`src/rtl/carrd_wb_pkg.sv`:
```
// Shared types for the writeback commit slice: the queued write entry and
// the lane packing that forms a full vector register from four 128-bit lanes.
package carrd_wb_pkg;

    localparam int NUM_LANES = 4;
    localparam int LANE_W    = 128;

    typedef struct packed {
        logic                          is_x;
        logic [4:0]                    addr;
        logic [NUM_LANES*LANE_W-1:0]   data;
    } wb_entry_t;

    function automatic logic [NUM_LANES*LANE_W-1:0] lane_pack(
        input logic [LANE_W-1:0] l0,
        input logic [LANE_W-1:0] l1,
        input logic [LANE_W-1:0] l2,
        input logic [LANE_W-1:0] l3
    );
        return {l3, l2, l1, l0};
    endfunction

endpackage

```
`src/rtl/carrd_wb_commit_if.sv`:
```
// Bundle of writeback, issue-check and register-file write signals around
// the commit block; slave is the commit block, master is its environment.
interface carrd_wb_commit_if;
    import carrd_wb_pkg::*;

    logic                          v_reg_wr_en;
    logic                          x_reg_wr_en;
    logic [4:0]                    reg_wr_addr;
    logic [LANE_W-1:0]             reg_wr_data;
    logic [LANE_W-1:0]             reg_wr_data_2;
    logic [LANE_W-1:0]             reg_wr_data_3;
    logic [LANE_W-1:0]             reg_wr_data_4;
    logic                          issue_valid;
    logic [4:0]                    issue_rd;
    logic                          issue_rd_is_x;
    logic [4:0]                    chk_vs1;
    logic [4:0]                    chk_vs2;
    logic [4:0]                    chk_vd;
    logic [4:0]                    chk_xs1;
    logic                          vrf_ready;
    logic                          vrf_wr_en;
    logic [4:0]                    vrf_wr_addr;
    logic [NUM_LANES*LANE_W-1:0]   vrf_wr_data;
    logic                          xrf_wr_en;
    logic [4:0]                    xrf_wr_addr;
    logic [31:0]                   xrf_wr_data;
    logic                          issue_stall;
    logic [31:0]                   v_busy;
    logic [31:0]                   x_busy;
    logic                          wb_overflow;

    modport slave (
        input  v_reg_wr_en, x_reg_wr_en, reg_wr_addr,
               reg_wr_data, reg_wr_data_2, reg_wr_data_3, reg_wr_data_4,
               issue_valid, issue_rd, issue_rd_is_x,
               chk_vs1, chk_vs2, chk_vd, chk_xs1, vrf_ready,
        output vrf_wr_en, vrf_wr_addr, vrf_wr_data,
               xrf_wr_en, xrf_wr_addr, xrf_wr_data,
               issue_stall, v_busy, x_busy, wb_overflow
    );

    modport master (
        output v_reg_wr_en, x_reg_wr_en, reg_wr_addr,
               reg_wr_data, reg_wr_data_2, reg_wr_data_3, reg_wr_data_4,
               issue_valid, issue_rd, issue_rd_is_x,
               chk_vs1, chk_vs2, chk_vd, chk_xs1, vrf_ready,
        input  vrf_wr_en, vrf_wr_addr, vrf_wr_data,
               xrf_wr_en, xrf_wr_addr, xrf_wr_data,
               issue_stall, v_busy, x_busy, wb_overflow
    );

endinterface

```
`src/rtl/carrd_wb_fifo.sv`:
```
// Commit FIFO of writeback entries. A push at full is accepted only when a
// pop frees the slot in the same cycle; otherwise it is ignored here.
module carrd_wb_fifo
    import carrd_wb_pkg::*;
#(
    parameter int DEPTH = 4
) (
    input  logic      clk,
    input  logic      rst,
    input  logic      push,
    input  logic      pop,
    input  wb_entry_t din,
    output wb_entry_t dout,
    output logic      full,
    output logic      empty
);

    localparam int PTR_W = $clog2(DEPTH);
    localparam int CNT_W = PTR_W + 1;

    wb_entry_t          mem [DEPTH];
    logic [PTR_W-1:0]   wr_ptr;
    logic [PTR_W-1:0]   rd_ptr;
    logic [CNT_W-1:0]   count;
    logic               do_push;
    logic               do_pop;

    assign full    = (count == CNT_W'(DEPTH));
    assign empty   = (count == '0);
    assign do_pop  = pop & ~empty;
    assign do_push = push & (~full | do_pop);
    assign dout    = mem[rd_ptr];

    always_ff @(posedge clk or posedge rst) begin
        if (rst) begin
            wr_ptr <= '0;
            rd_ptr <= '0;
            count  <= '0;
        end else begin
            if (do_push) wr_ptr <= wr_ptr + PTR_W'(1);
            if (do_pop)  rd_ptr <= rd_ptr + PTR_W'(1);
            count <= count + CNT_W'(do_push) - CNT_W'(do_pop);
        end
    end

    // Storage needs no reset: occupancy is governed by count alone.
    always_ff @(posedge clk) begin
        if (do_push) mem[wr_ptr] <= din;
    end

endmodule

```
`src/rtl/carrd_wb_commit.sv`:
```
// Writeback commit: one-shot capture of level writeback enables, in-order
// drain to VRF/XRF through a small FIFO, and the destination scoreboard.
module carrd_wb_commit
    import carrd_wb_pkg::*;
#(
    parameter int DEPTH  = 4,
    parameter int NREGS  = 32,
    parameter int VLEN_W = 512
) (
    input  logic               clk,
    input  logic               rst,
    carrd_wb_commit_if.slave   bus
);

    logic               prev_en;
    logic [4:0]         prev_addr;
    logic               cur_en;
    logic               capture;
    logic               pop;
    logic               fifo_full;
    logic               fifo_empty;
    wb_entry_t          push_entry;
    wb_entry_t          head;
    logic [VLEN_W-1:0]  head_data;
    logic [NREGS-1:0]   v_busy;
    logic [NREGS-1:0]   x_busy;
    logic [NREGS-1:0]   v_set;
    logic [NREGS-1:0]   x_set;
    logic [NREGS-1:0]   v_clr;
    logic [NREGS-1:0]   x_clr;
    logic               wb_overflow;

    // A held enable only counts again once the destination changes.
    assign cur_en  = bus.v_reg_wr_en | bus.x_reg_wr_en;
    assign capture = cur_en & (~prev_en | (bus.reg_wr_addr != prev_addr));

    always_comb begin
        push_entry.is_x = ~bus.v_reg_wr_en;
        push_entry.addr = bus.reg_wr_addr;
        push_entry.data = lane_pack(bus.reg_wr_data, bus.reg_wr_data_2,
                                    bus.reg_wr_data_3, bus.reg_wr_data_4);
    end

    carrd_wb_fifo #(.DEPTH(DEPTH)) u_fifo (
        .clk   (clk),
        .rst   (rst),
        .push  (capture),
        .pop   (pop),
        .din   (push_entry),
        .dout  (head),
        .full  (fifo_full),
        .empty (fifo_empty)
    );

    assign head_data       = head.data;
    assign pop             = ~fifo_empty & (head.is_x | bus.vrf_ready);
    assign bus.vrf_wr_en   = ~fifo_empty & ~head.is_x;
    assign bus.vrf_wr_addr = head.addr;
    assign bus.vrf_wr_data = head_data;
    assign bus.xrf_wr_en   = ~fifo_empty & head.is_x;
    assign bus.xrf_wr_addr = head.addr;
    assign bus.xrf_wr_data = head_data[31:0];

    always_comb begin
        v_set = '0;
        x_set = '0;
        v_clr = '0;
        x_clr = '0;
        for (int i = 0; i < NREGS; i++) begin
            v_set[i] = bus.issue_valid & ~bus.issue_rd_is_x & (bus.issue_rd == 5'(i));
            x_set[i] = bus.issue_valid & bus.issue_rd_is_x & (bus.issue_rd == 5'(i)) & (i != 0);
            v_clr[i] = pop & ~head.is_x & (head.addr == 5'(i));
            x_clr[i] = pop & head.is_x & (head.addr == 5'(i));
        end
    end

    // Clear before set so a re-issue racing the retiring write keeps the bit.
    always_ff @(posedge clk or posedge rst) begin
        if (rst) begin
            prev_en     <= 1'b0;
            prev_addr   <= '0;
            v_busy      <= '0;
            x_busy      <= '0;
            wb_overflow <= 1'b0;
        end else begin
            prev_en   <= cur_en;
            prev_addr <= bus.reg_wr_addr;
            v_busy    <= (v_busy & ~v_clr) | v_set;
            x_busy    <= (x_busy & ~x_clr) | x_set;
            if (capture & fifo_full & ~pop) wb_overflow <= 1'b1;
        end
    end

    assign bus.issue_stall = v_busy[bus.chk_vs1] | v_busy[bus.chk_vs2] | v_busy[bus.chk_vd]
                           | ((bus.chk_xs1 != 5'd0) & x_busy[bus.chk_xs1])
                           | fifo_full;
    assign bus.v_busy      = v_busy;
    assign bus.x_busy      = x_busy;
    assign bus.wb_overflow = wb_overflow;

endmodule

```
`src/flat_wrapper.sv`:
```
// flat-port wrapper written by rule: the top's interface ports become plain ports
module carrd_wb_commit_flat import carrd_wb_pkg::*;
#(
    parameter int DEPTH  = 4,
    parameter int NREGS  = 32,
    parameter int VLEN_W = 512
)
  (clk, rst, bus_v_reg_wr_en, bus_x_reg_wr_en, bus_reg_wr_addr, bus_reg_wr_data, bus_reg_wr_data_2, bus_reg_wr_data_3, bus_reg_wr_data_4, bus_issue_valid, bus_issue_rd, bus_issue_rd_is_x, bus_chk_vs1, bus_chk_vs2, bus_chk_vd, bus_chk_xs1, bus_vrf_ready, bus_vrf_wr_en, bus_vrf_wr_addr, bus_vrf_wr_data, bus_xrf_wr_en, bus_xrf_wr_addr, bus_xrf_wr_data, bus_issue_stall, bus_v_busy, bus_x_busy, bus_wb_overflow);
  carrd_wb_commit_if bus_i ();
  input  logic clk;
  input  logic rst;
  input wire logic [$bits(bus_i.v_reg_wr_en)-1:0] bus_v_reg_wr_en;
  input wire logic [$bits(bus_i.x_reg_wr_en)-1:0] bus_x_reg_wr_en;
  input wire logic [$bits(bus_i.reg_wr_addr)-1:0] bus_reg_wr_addr;
  input wire logic [$bits(bus_i.reg_wr_data)-1:0] bus_reg_wr_data;
  input wire logic [$bits(bus_i.reg_wr_data_2)-1:0] bus_reg_wr_data_2;
  input wire logic [$bits(bus_i.reg_wr_data_3)-1:0] bus_reg_wr_data_3;
  input wire logic [$bits(bus_i.reg_wr_data_4)-1:0] bus_reg_wr_data_4;
  input wire logic [$bits(bus_i.issue_valid)-1:0] bus_issue_valid;
  input wire logic [$bits(bus_i.issue_rd)-1:0] bus_issue_rd;
  input wire logic [$bits(bus_i.issue_rd_is_x)-1:0] bus_issue_rd_is_x;
  input wire logic [$bits(bus_i.chk_vs1)-1:0] bus_chk_vs1;
  input wire logic [$bits(bus_i.chk_vs2)-1:0] bus_chk_vs2;
  input wire logic [$bits(bus_i.chk_vd)-1:0] bus_chk_vd;
  input wire logic [$bits(bus_i.chk_xs1)-1:0] bus_chk_xs1;
  input wire logic [$bits(bus_i.vrf_ready)-1:0] bus_vrf_ready;
  output wire logic [$bits(bus_i.vrf_wr_en)-1:0] bus_vrf_wr_en;
  output wire logic [$bits(bus_i.vrf_wr_addr)-1:0] bus_vrf_wr_addr;
  output wire logic [$bits(bus_i.vrf_wr_data)-1:0] bus_vrf_wr_data;
  output wire logic [$bits(bus_i.xrf_wr_en)-1:0] bus_xrf_wr_en;
  output wire logic [$bits(bus_i.xrf_wr_addr)-1:0] bus_xrf_wr_addr;
  output wire logic [$bits(bus_i.xrf_wr_data)-1:0] bus_xrf_wr_data;
  output wire logic [$bits(bus_i.issue_stall)-1:0] bus_issue_stall;
  output wire logic [$bits(bus_i.v_busy)-1:0] bus_v_busy;
  output wire logic [$bits(bus_i.x_busy)-1:0] bus_x_busy;
  output wire logic [$bits(bus_i.wb_overflow)-1:0] bus_wb_overflow;
  assign bus_i.v_reg_wr_en = bus_v_reg_wr_en;
  assign bus_i.x_reg_wr_en = bus_x_reg_wr_en;
  assign bus_i.reg_wr_addr = bus_reg_wr_addr;
  assign bus_i.reg_wr_data = bus_reg_wr_data;
  assign bus_i.reg_wr_data_2 = bus_reg_wr_data_2;
  assign bus_i.reg_wr_data_3 = bus_reg_wr_data_3;
  assign bus_i.reg_wr_data_4 = bus_reg_wr_data_4;
  assign bus_i.issue_valid = bus_issue_valid;
  assign bus_i.issue_rd = bus_issue_rd;
  assign bus_i.issue_rd_is_x = bus_issue_rd_is_x;
  assign bus_i.chk_vs1 = bus_chk_vs1;
  assign bus_i.chk_vs2 = bus_chk_vs2;
  assign bus_i.chk_vd = bus_chk_vd;
  assign bus_i.chk_xs1 = bus_chk_xs1;
  assign bus_i.vrf_ready = bus_vrf_ready;
  assign bus_vrf_wr_en = bus_i.vrf_wr_en;
  assign bus_vrf_wr_addr = bus_i.vrf_wr_addr;
  assign bus_vrf_wr_data = bus_i.vrf_wr_data;
  assign bus_xrf_wr_en = bus_i.xrf_wr_en;
  assign bus_xrf_wr_addr = bus_i.xrf_wr_addr;
  assign bus_xrf_wr_data = bus_i.xrf_wr_data;
  assign bus_issue_stall = bus_i.issue_stall;
  assign bus_v_busy = bus_i.v_busy;
  assign bus_x_busy = bus_i.x_busy;
  assign bus_wb_overflow = bus_i.wb_overflow;
  carrd_wb_commit #(.DEPTH(DEPTH), .NREGS(NREGS), .VLEN_W(VLEN_W)) u_core (.clk(clk), .rst(rst), .bus(bus_i));
endmodule
```
`config.mk`:
```
export PLATFORM = ihp-sg13g2
export DESIGN_NAME = carrd_wb_commit_flat
export DESIGN_NICKNAME = d
export VERILOG_FILES = /design/src/rtl/carrd_wb_pkg.sv /design/src/rtl/carrd_wb_commit_if.sv /design/src/rtl/carrd_wb_fifo.sv /design/src/rtl/carrd_wb_commit.sv /design/src/flat_wrapper.sv
export SDC_FILE = /design/constraint.sdc
export NUM_CORES = 2
export LEC_CHECK = 0
export ABC_AREA = 1
export CAP_MARGIN = 10
export CORE_ASPECT_RATIO = 1.25
export CORE_MARGIN = 24
export CORE_UTILIZATION = 45
export CTS_CLUSTER_SIZE = 6
export DETAILED_ROUTE_END_ITERATION = 12
export DONT_BUFFER_PORTS = 1
export HOLD_SLACK_MARGIN = 0.06
export SYNTH_ARGS = -nofsm -noshare
export SYNTH_HDL_FRONTEND = slang
export SYNTH_SLANG_ARGS = --single-unit
```
`constraint.sdc`:
```
create_clock -name clk -period 5.3 [get_ports clk]
set_input_delay 1.06 -clock clk [delete_from_list [all_inputs] [get_ports clk]]
set_output_delay 1.06 -clock clk [all_outputs]
set_load 0.05 [all_outputs]
```
# ---- Yosys cells after proc, flatten, opt, wreduce, memory -nomap -nowiden
# Memories as Yosys holds them, arrays and structs flattened.
# Cells that the tools add are included.
dict set report op_classes {
  mux 10
  n_eq_ne 64
  order_cmp 4
  n_addsub 4
  reduce_logical 4
  bitwise 161
}
# cell n
set ops {}
lappend ops {{$eq 5x5->1 const B} 32}
lappend ops {{$and 1x1->1} 140}
lappend ops {{$eq 5x4->1 const B} 16}
lappend ops {{$and 32x32->32} 2}
lappend ops {{$not 32->32} 2}
lappend ops {{$or 32x32->32} 2}
lappend ops {{$eq 5x3->1 const B} 8}
lappend ops {{$lt 5x6->1 const B} 4}
lappend ops {{$bmux 1 s5} 4}
lappend ops {{$eq 5x2->1 const B} 4}
lappend ops {{$eq 5x1->1 const B} 2}
lappend ops {{$logic_not 5->1} 2}
lappend ops {{$or 1x1->1} 8}
lappend ops {{$not 1->1} 7}
lappend ops {{$mux 1} 6}
lappend ops {{$ne 5x5->1} 1}
lappend ops {{$reduce_bool 5->1} 1}
lappend ops {{$add 2x1->2 const B} 2}
lappend ops {{$add 3x1->3} 1}
lappend ops {{$eq 3x3->1 const B} 1}
lappend ops {{$logic_not 3->1} 1}
lappend ops {{$sub 3x1->3} 1}
dict set report totals {
  mem_count 1
  reg_bits 78
  in_bits 549
  ramBits 2072
}
# memory depth width read_ports rd_ports_with_merged_regs write_ports line_no
set mem_list {}
lappend mem_list {u_core.u_fifo.mem 4 518 1 0 1 carrd_wb_fifo.sv:21} ;# wb_entry_t mem [DEPTH];

# ---- Logic depth before layout (Yosys ltp)
dict set report logic_depth {
  word_depth 8
  depth_mapped 16
  ltp_nobuf 12
}

# ---- By module
# From an unflattened synthesis, not the netlist that was laid out.
dict set report unflattened {
  hier_cells 10943
  area_unflattened_um2 195607.1
}
# mod area_per_inst_um2 instances cells_each
set modules_own_cells {}
lappend modules_own_cells {carrd_wb_fifo 186430.0 1 10223}
lappend modules_own_cells {carrd_wb_commit 9177.1 1 720}

# ---- Least setup slack after synthesis
# No wires, ideal clock.
dict set report synth_timing {
  path_kind {in2out}
  from {input bus_chk_vs1[2]}
  to {output bus_issue_stall}
  stages 10
  slack_ns 2.137
  arrival_ns 2.103
  cell_sequence {buf_2 > inv_1 > buf_2 > a21oi_1 > o21ai_1 > nand3_1 > nand3b_1 > a21oi_1 > nor2_1 > nand3_1}
}
dict set report synth_between {
  elab_chain_len 6
}
# element line_no
set synth_lines {}
lappend synth_lines {{from (decl)} flat_wrapper.sv:22} ;# input wire logic [$bits(bus_i.chk_vs1)-1:0] bus_chk_vs1;
lappend synth_lines {{$bmux 1 s5} carrd_wb_commit.sv:94} ;# assign bus.issue_stall = v_busy[bus.chk_vs1] | v_busy[bus.chk_vs2] | v_busy[bus.chk_vd]
lappend synth_lines {{$mux 1 (not written as such)} carrd_wb_commit.sv:94}
lappend synth_lines {{$or 1x1->1 (2 in series)} carrd_wb_commit.sv:94}
lappend synth_lines {{$or 1x1->1} carrd_wb_commit.sv:95} ;# | ((bus.chk_xs1 != 5'd0) & x_busy[bus.chk_xs1])
lappend synth_lines {{$or 1x1->1} carrd_wb_commit.sv:96} ;# | fifo_full;
lappend synth_lines {{to (decl)} flat_wrapper.sv:33} ;# output wire logic [$bits(bus_i.issue_stall)-1:0] bus_issue_stall;
# No other way between the ends. The select of a mux whose other input is x is not followed.

# ---- Worst setup path after layout
dict set report layout_timing {
  from {register u_core.u_fifo.rd_ptr[0]}
  to {output bus_vrf_wr_data[218]}
}
dict set report layout_between {
  elab_chain_len 1
}
# element line_no
set layout_lines {}
lappend layout_lines {{from (decl)} carrd_wb_fifo.sv:23} ;# logic [PTR_W-1:0] rd_ptr;
lappend layout_lines {{from (signal assigned)} carrd_wb_fifo.sv:41} ;# if (do_pop) rd_ptr <= rd_ptr + PTR_W'(1);
lappend layout_lines {{$mem_v2 4x518} -}
lappend layout_lines {{to (decl)} flat_wrapper.sv:29} ;# output wire logic [$bits(bus_i.vrf_wr_data)-1:0] bus_vrf_wr_data;
# No other way between the ends.

==> metrics.cfg <==
[detailed_routing]
ant_nets = 0
drc = 0
via_per_inst = 5.863
wl_per_cell_um = 30.83
first_pass_iters = 5
routed_wl_um = 428800
first_iter_violations = 4689
vias = 81560

[grt]
grt-ovfl-total = 0
first_global_vias = 81440
antenna_found_initial = 7
track_usage_pct = 10.49
grt_max_degree = 27
grt_pass1_wl_um = 621600

[floorplanning]
die_h_um = 788.7
taps = 0
start_util_pct = 45.23
io_pins = 1171
core_region_area_um2 = 436600
die_x_um = 640.5
die_area_um2 = 505200
fp-row-count = 195

[sta]
slew_headroom_pct = 61.21
hold_viol = 0
fanout_violations = 0
final.min_clock_period_ns = 4.146
rsz0062_at_grt = false
slew_viol_final = 0
finalWorstSetupSlack_ns = 1.154
setup_viol = 0
tns_ns = 0
worst_pin_slew_ns = 0.9726
finalClockSkew_ns = 0.01863
post-route-period-util_pct = 78.22
fmax_mhz = 241.2

[yosys]
yosys_warnings = 1
synth_compound_area_share_pct = 18.16
synth_top_flop_cell = dfrbpq_1
yosysTopAreaCellShare_pct = 53.34
synth.distinct_cells = 25
synthSimpleGateAreaFrac_pct = 14.95
synth.top_cells.by_count = 2253 x o21ai_1, 2150 x dfrbpq_1, 1940 x nand2_1
ys_ff_latch = 2150
synth.most_common_cell = o21ai_1
synth-xor-area-share_pct = 0.06616
synthTopCellsByArea = dfrbpq_1 53%, o21ai_1 10%, buf_16 9.3%, nand2_2 7.2%, nand2_1 7.1%
synth_comb_area_leader = compound AO/OA/AOI/OAI gates
netlist_area_um2 = 197500
synth_top_area_cell = dfrbpq_1
syn_avg_cell_area_um2 = 18.05
synth_mux_area_share_pct = 0
synthCells = 10940
ys_seq_area_share_pct = 53.34

[clock_tree]
htreeDepth = 6
worstSkewPairLatency_ns = 0.45
clock-sinks = 2150
clockBufferDepth = 4
cts_resized = 0
holdBufCountCts = 0
clock-root-buffer = buf_16
cts_setup_buffers = 0
clk_pin_slew_ns = 0.02
cts_tree = done
cts_buffers = 432

[worst_hold_path]
hold_path_class = flop to flop

[worst_setup_path]
reg2reg_slack_ns = 2.35
worst_ep_required_time_ns = 4.24
critPathLaunchType = flop
critPathKind = flop to output pin
r2r_cells = 15
crit_path_max_fanout = 8
reg2reg_from = u_core.u_fifo.rd_ptr[0]
cp-endpoint = bus_vrf_wr_data[218]
crit_path_start = u_core.u_fifo.rd_ptr[0]
endpoint_kind = output pin
arrival_ns = 3.09
r2r-end = u_core.u_fifo.mem[1][249]

[status]
status = completed

[layout]
nets = 14440
multi_input_area_um2 = 65520
antenna_cells = 0
regArea_um2 = 105300
fillers = 24710
syn_to_final_growth_pct = 11.60
layout-drive-gt1-share_pct = 13.35

[power_and_ir_drop]
p_leak_nw = 14850
vdd_ir_drop_max_mv = 26.04
total_power_w = 0.07931
p_per_area_nw_per_um2 = 359.9

[placement]
place_ws_ns = 1.594
dpl.hpwl_um = 342300
gp_congestion = 0.5702
portBuffers = 0

[run]
maxCapViolCount = 0

-- worst max-delay path, stage by stage (launching register included) --
cell and delay (ns):
dfrbpq_1 0.24, buf_1 0.19, buf_1 0.28, buf_1 0.19, buf_1 0.24, buf_1 0.22
buf_1 0.20, buf_1 0.19, buf_1 0.19, buf_1 0.19, a21oi_1 0.10, a22oi_1 0.40
-- placed cells by master, fill, tap and decap left out, types with 42 or more instances in the layout --
master,instances
buf_16,457
buf_1,1300
nand3_1,66
o21ai_1,2253
tiehi,2072
buf_2,66
nand2_2,1298
nor2_1,42
a22oi_1,514
inv_1,583
dfrbpq_1,2150
a21oi_1,1083
nand2_1,1940
-- metal layers --
| layer | wire length (um) | vias to the layer above | part of all wire (%) | GRT usage (%) |
|---|---|---|---|---|
| Metal5 | 272 | - | 0.063 | 0 |
| Metal4 | 15830 | 35 | 3.7 | 0.4549 |
| Metal3 | 194900 | 1751 | 45 | 17.36 |
| Metal1 | - | 42170 | - | - |
| Metal2 | 217800 | 37610 | 51 | 24.79 |
-- per-stage QoR --
step / hold WS [ns] / area, um2 / utilization [%] / cells
after floorplan: 0.2663 / 212500 / - / 13010
after global placement: 0.2760 / 199700 / 45.73 / 13450
after detailed placement: 0.2799 / 199700 / 45.73 / 13450
after CTS: 0.2867 / 220400 / 50.48 / 13910
after global routing: 0.2940 / 220400 / 50.48 / 13910
final: 0.2836 / 220400 / 50.48 / 13910
-- worst min path at each step --
stage | from | to | slack, ns | depth (start not counted)
2_1_floorplan | u_core.u_fifo.mem[2][514] | u_core.u_fifo.mem[2][514] | 0.27 | 2
3_3_place_gp | u_core.u_fifo.mem[2][378] | u_core.u_fifo.mem[2][378] | 0.28 | 2
3_5_place_dp | u_core.u_fifo.mem[2][332] | u_core.u_fifo.mem[2][332] | 0.28 | 2
4_1_cts | u_core.u_fifo.mem[2][332] | u_core.u_fifo.mem[2][332] | 0.29 | 2
5_1_grt | u_core.u_fifo.mem[1][128] | u_core.u_fifo.mem[1][128] | 0.29 | 2
6_report | u_core.u_fifo.mem[2][332] | u_core.u_fifo.mem[2][332] | 0.28 | 2
-- cell type report --
class / instances / share of cell area, %
Clock buffer: 457 / 9.406
Clock inverter: 1 / 0.004939
Inverter: 591 / 1.469
Multi-Input combinational cell: 7248 / 29.73
Sequential cell: 2150 / 47.79
Tie cell: 2072 / 6.823
Timing Repair Buffer: 1391 / 4.779
-- kinds of logic after synthesis --
logic type | Yosys count
buf+inv | 1542
xor+xnor | 9
flops | 2150
compound gates | 3851
simple gates | 3388
other cells | 1
-- flip-flops by register name, indices dropped and copies added, names as in the netlist --
register and flops:
u_core.bus.wb_overflow 1, u_core.u_fifo.mem 2072, u_core.prev_en 1, u_core.bus.v_busy 32, u_core.u_fifo.count 3, u_core.u_fifo.rd_ptr 2, u_core.u_fifo.wr_ptr 2, u_core.bus.x_busy 32
u_core.prev_addr 5
-- power by group --
group          internal, W  switching, W  total, W
Clock               0.0125       0.00560    0.0181
Combinational      0.00627        0.0188    0.0251
Sequential          0.0326       0.00357    0.0361
(Power assumes the default switching activity.)
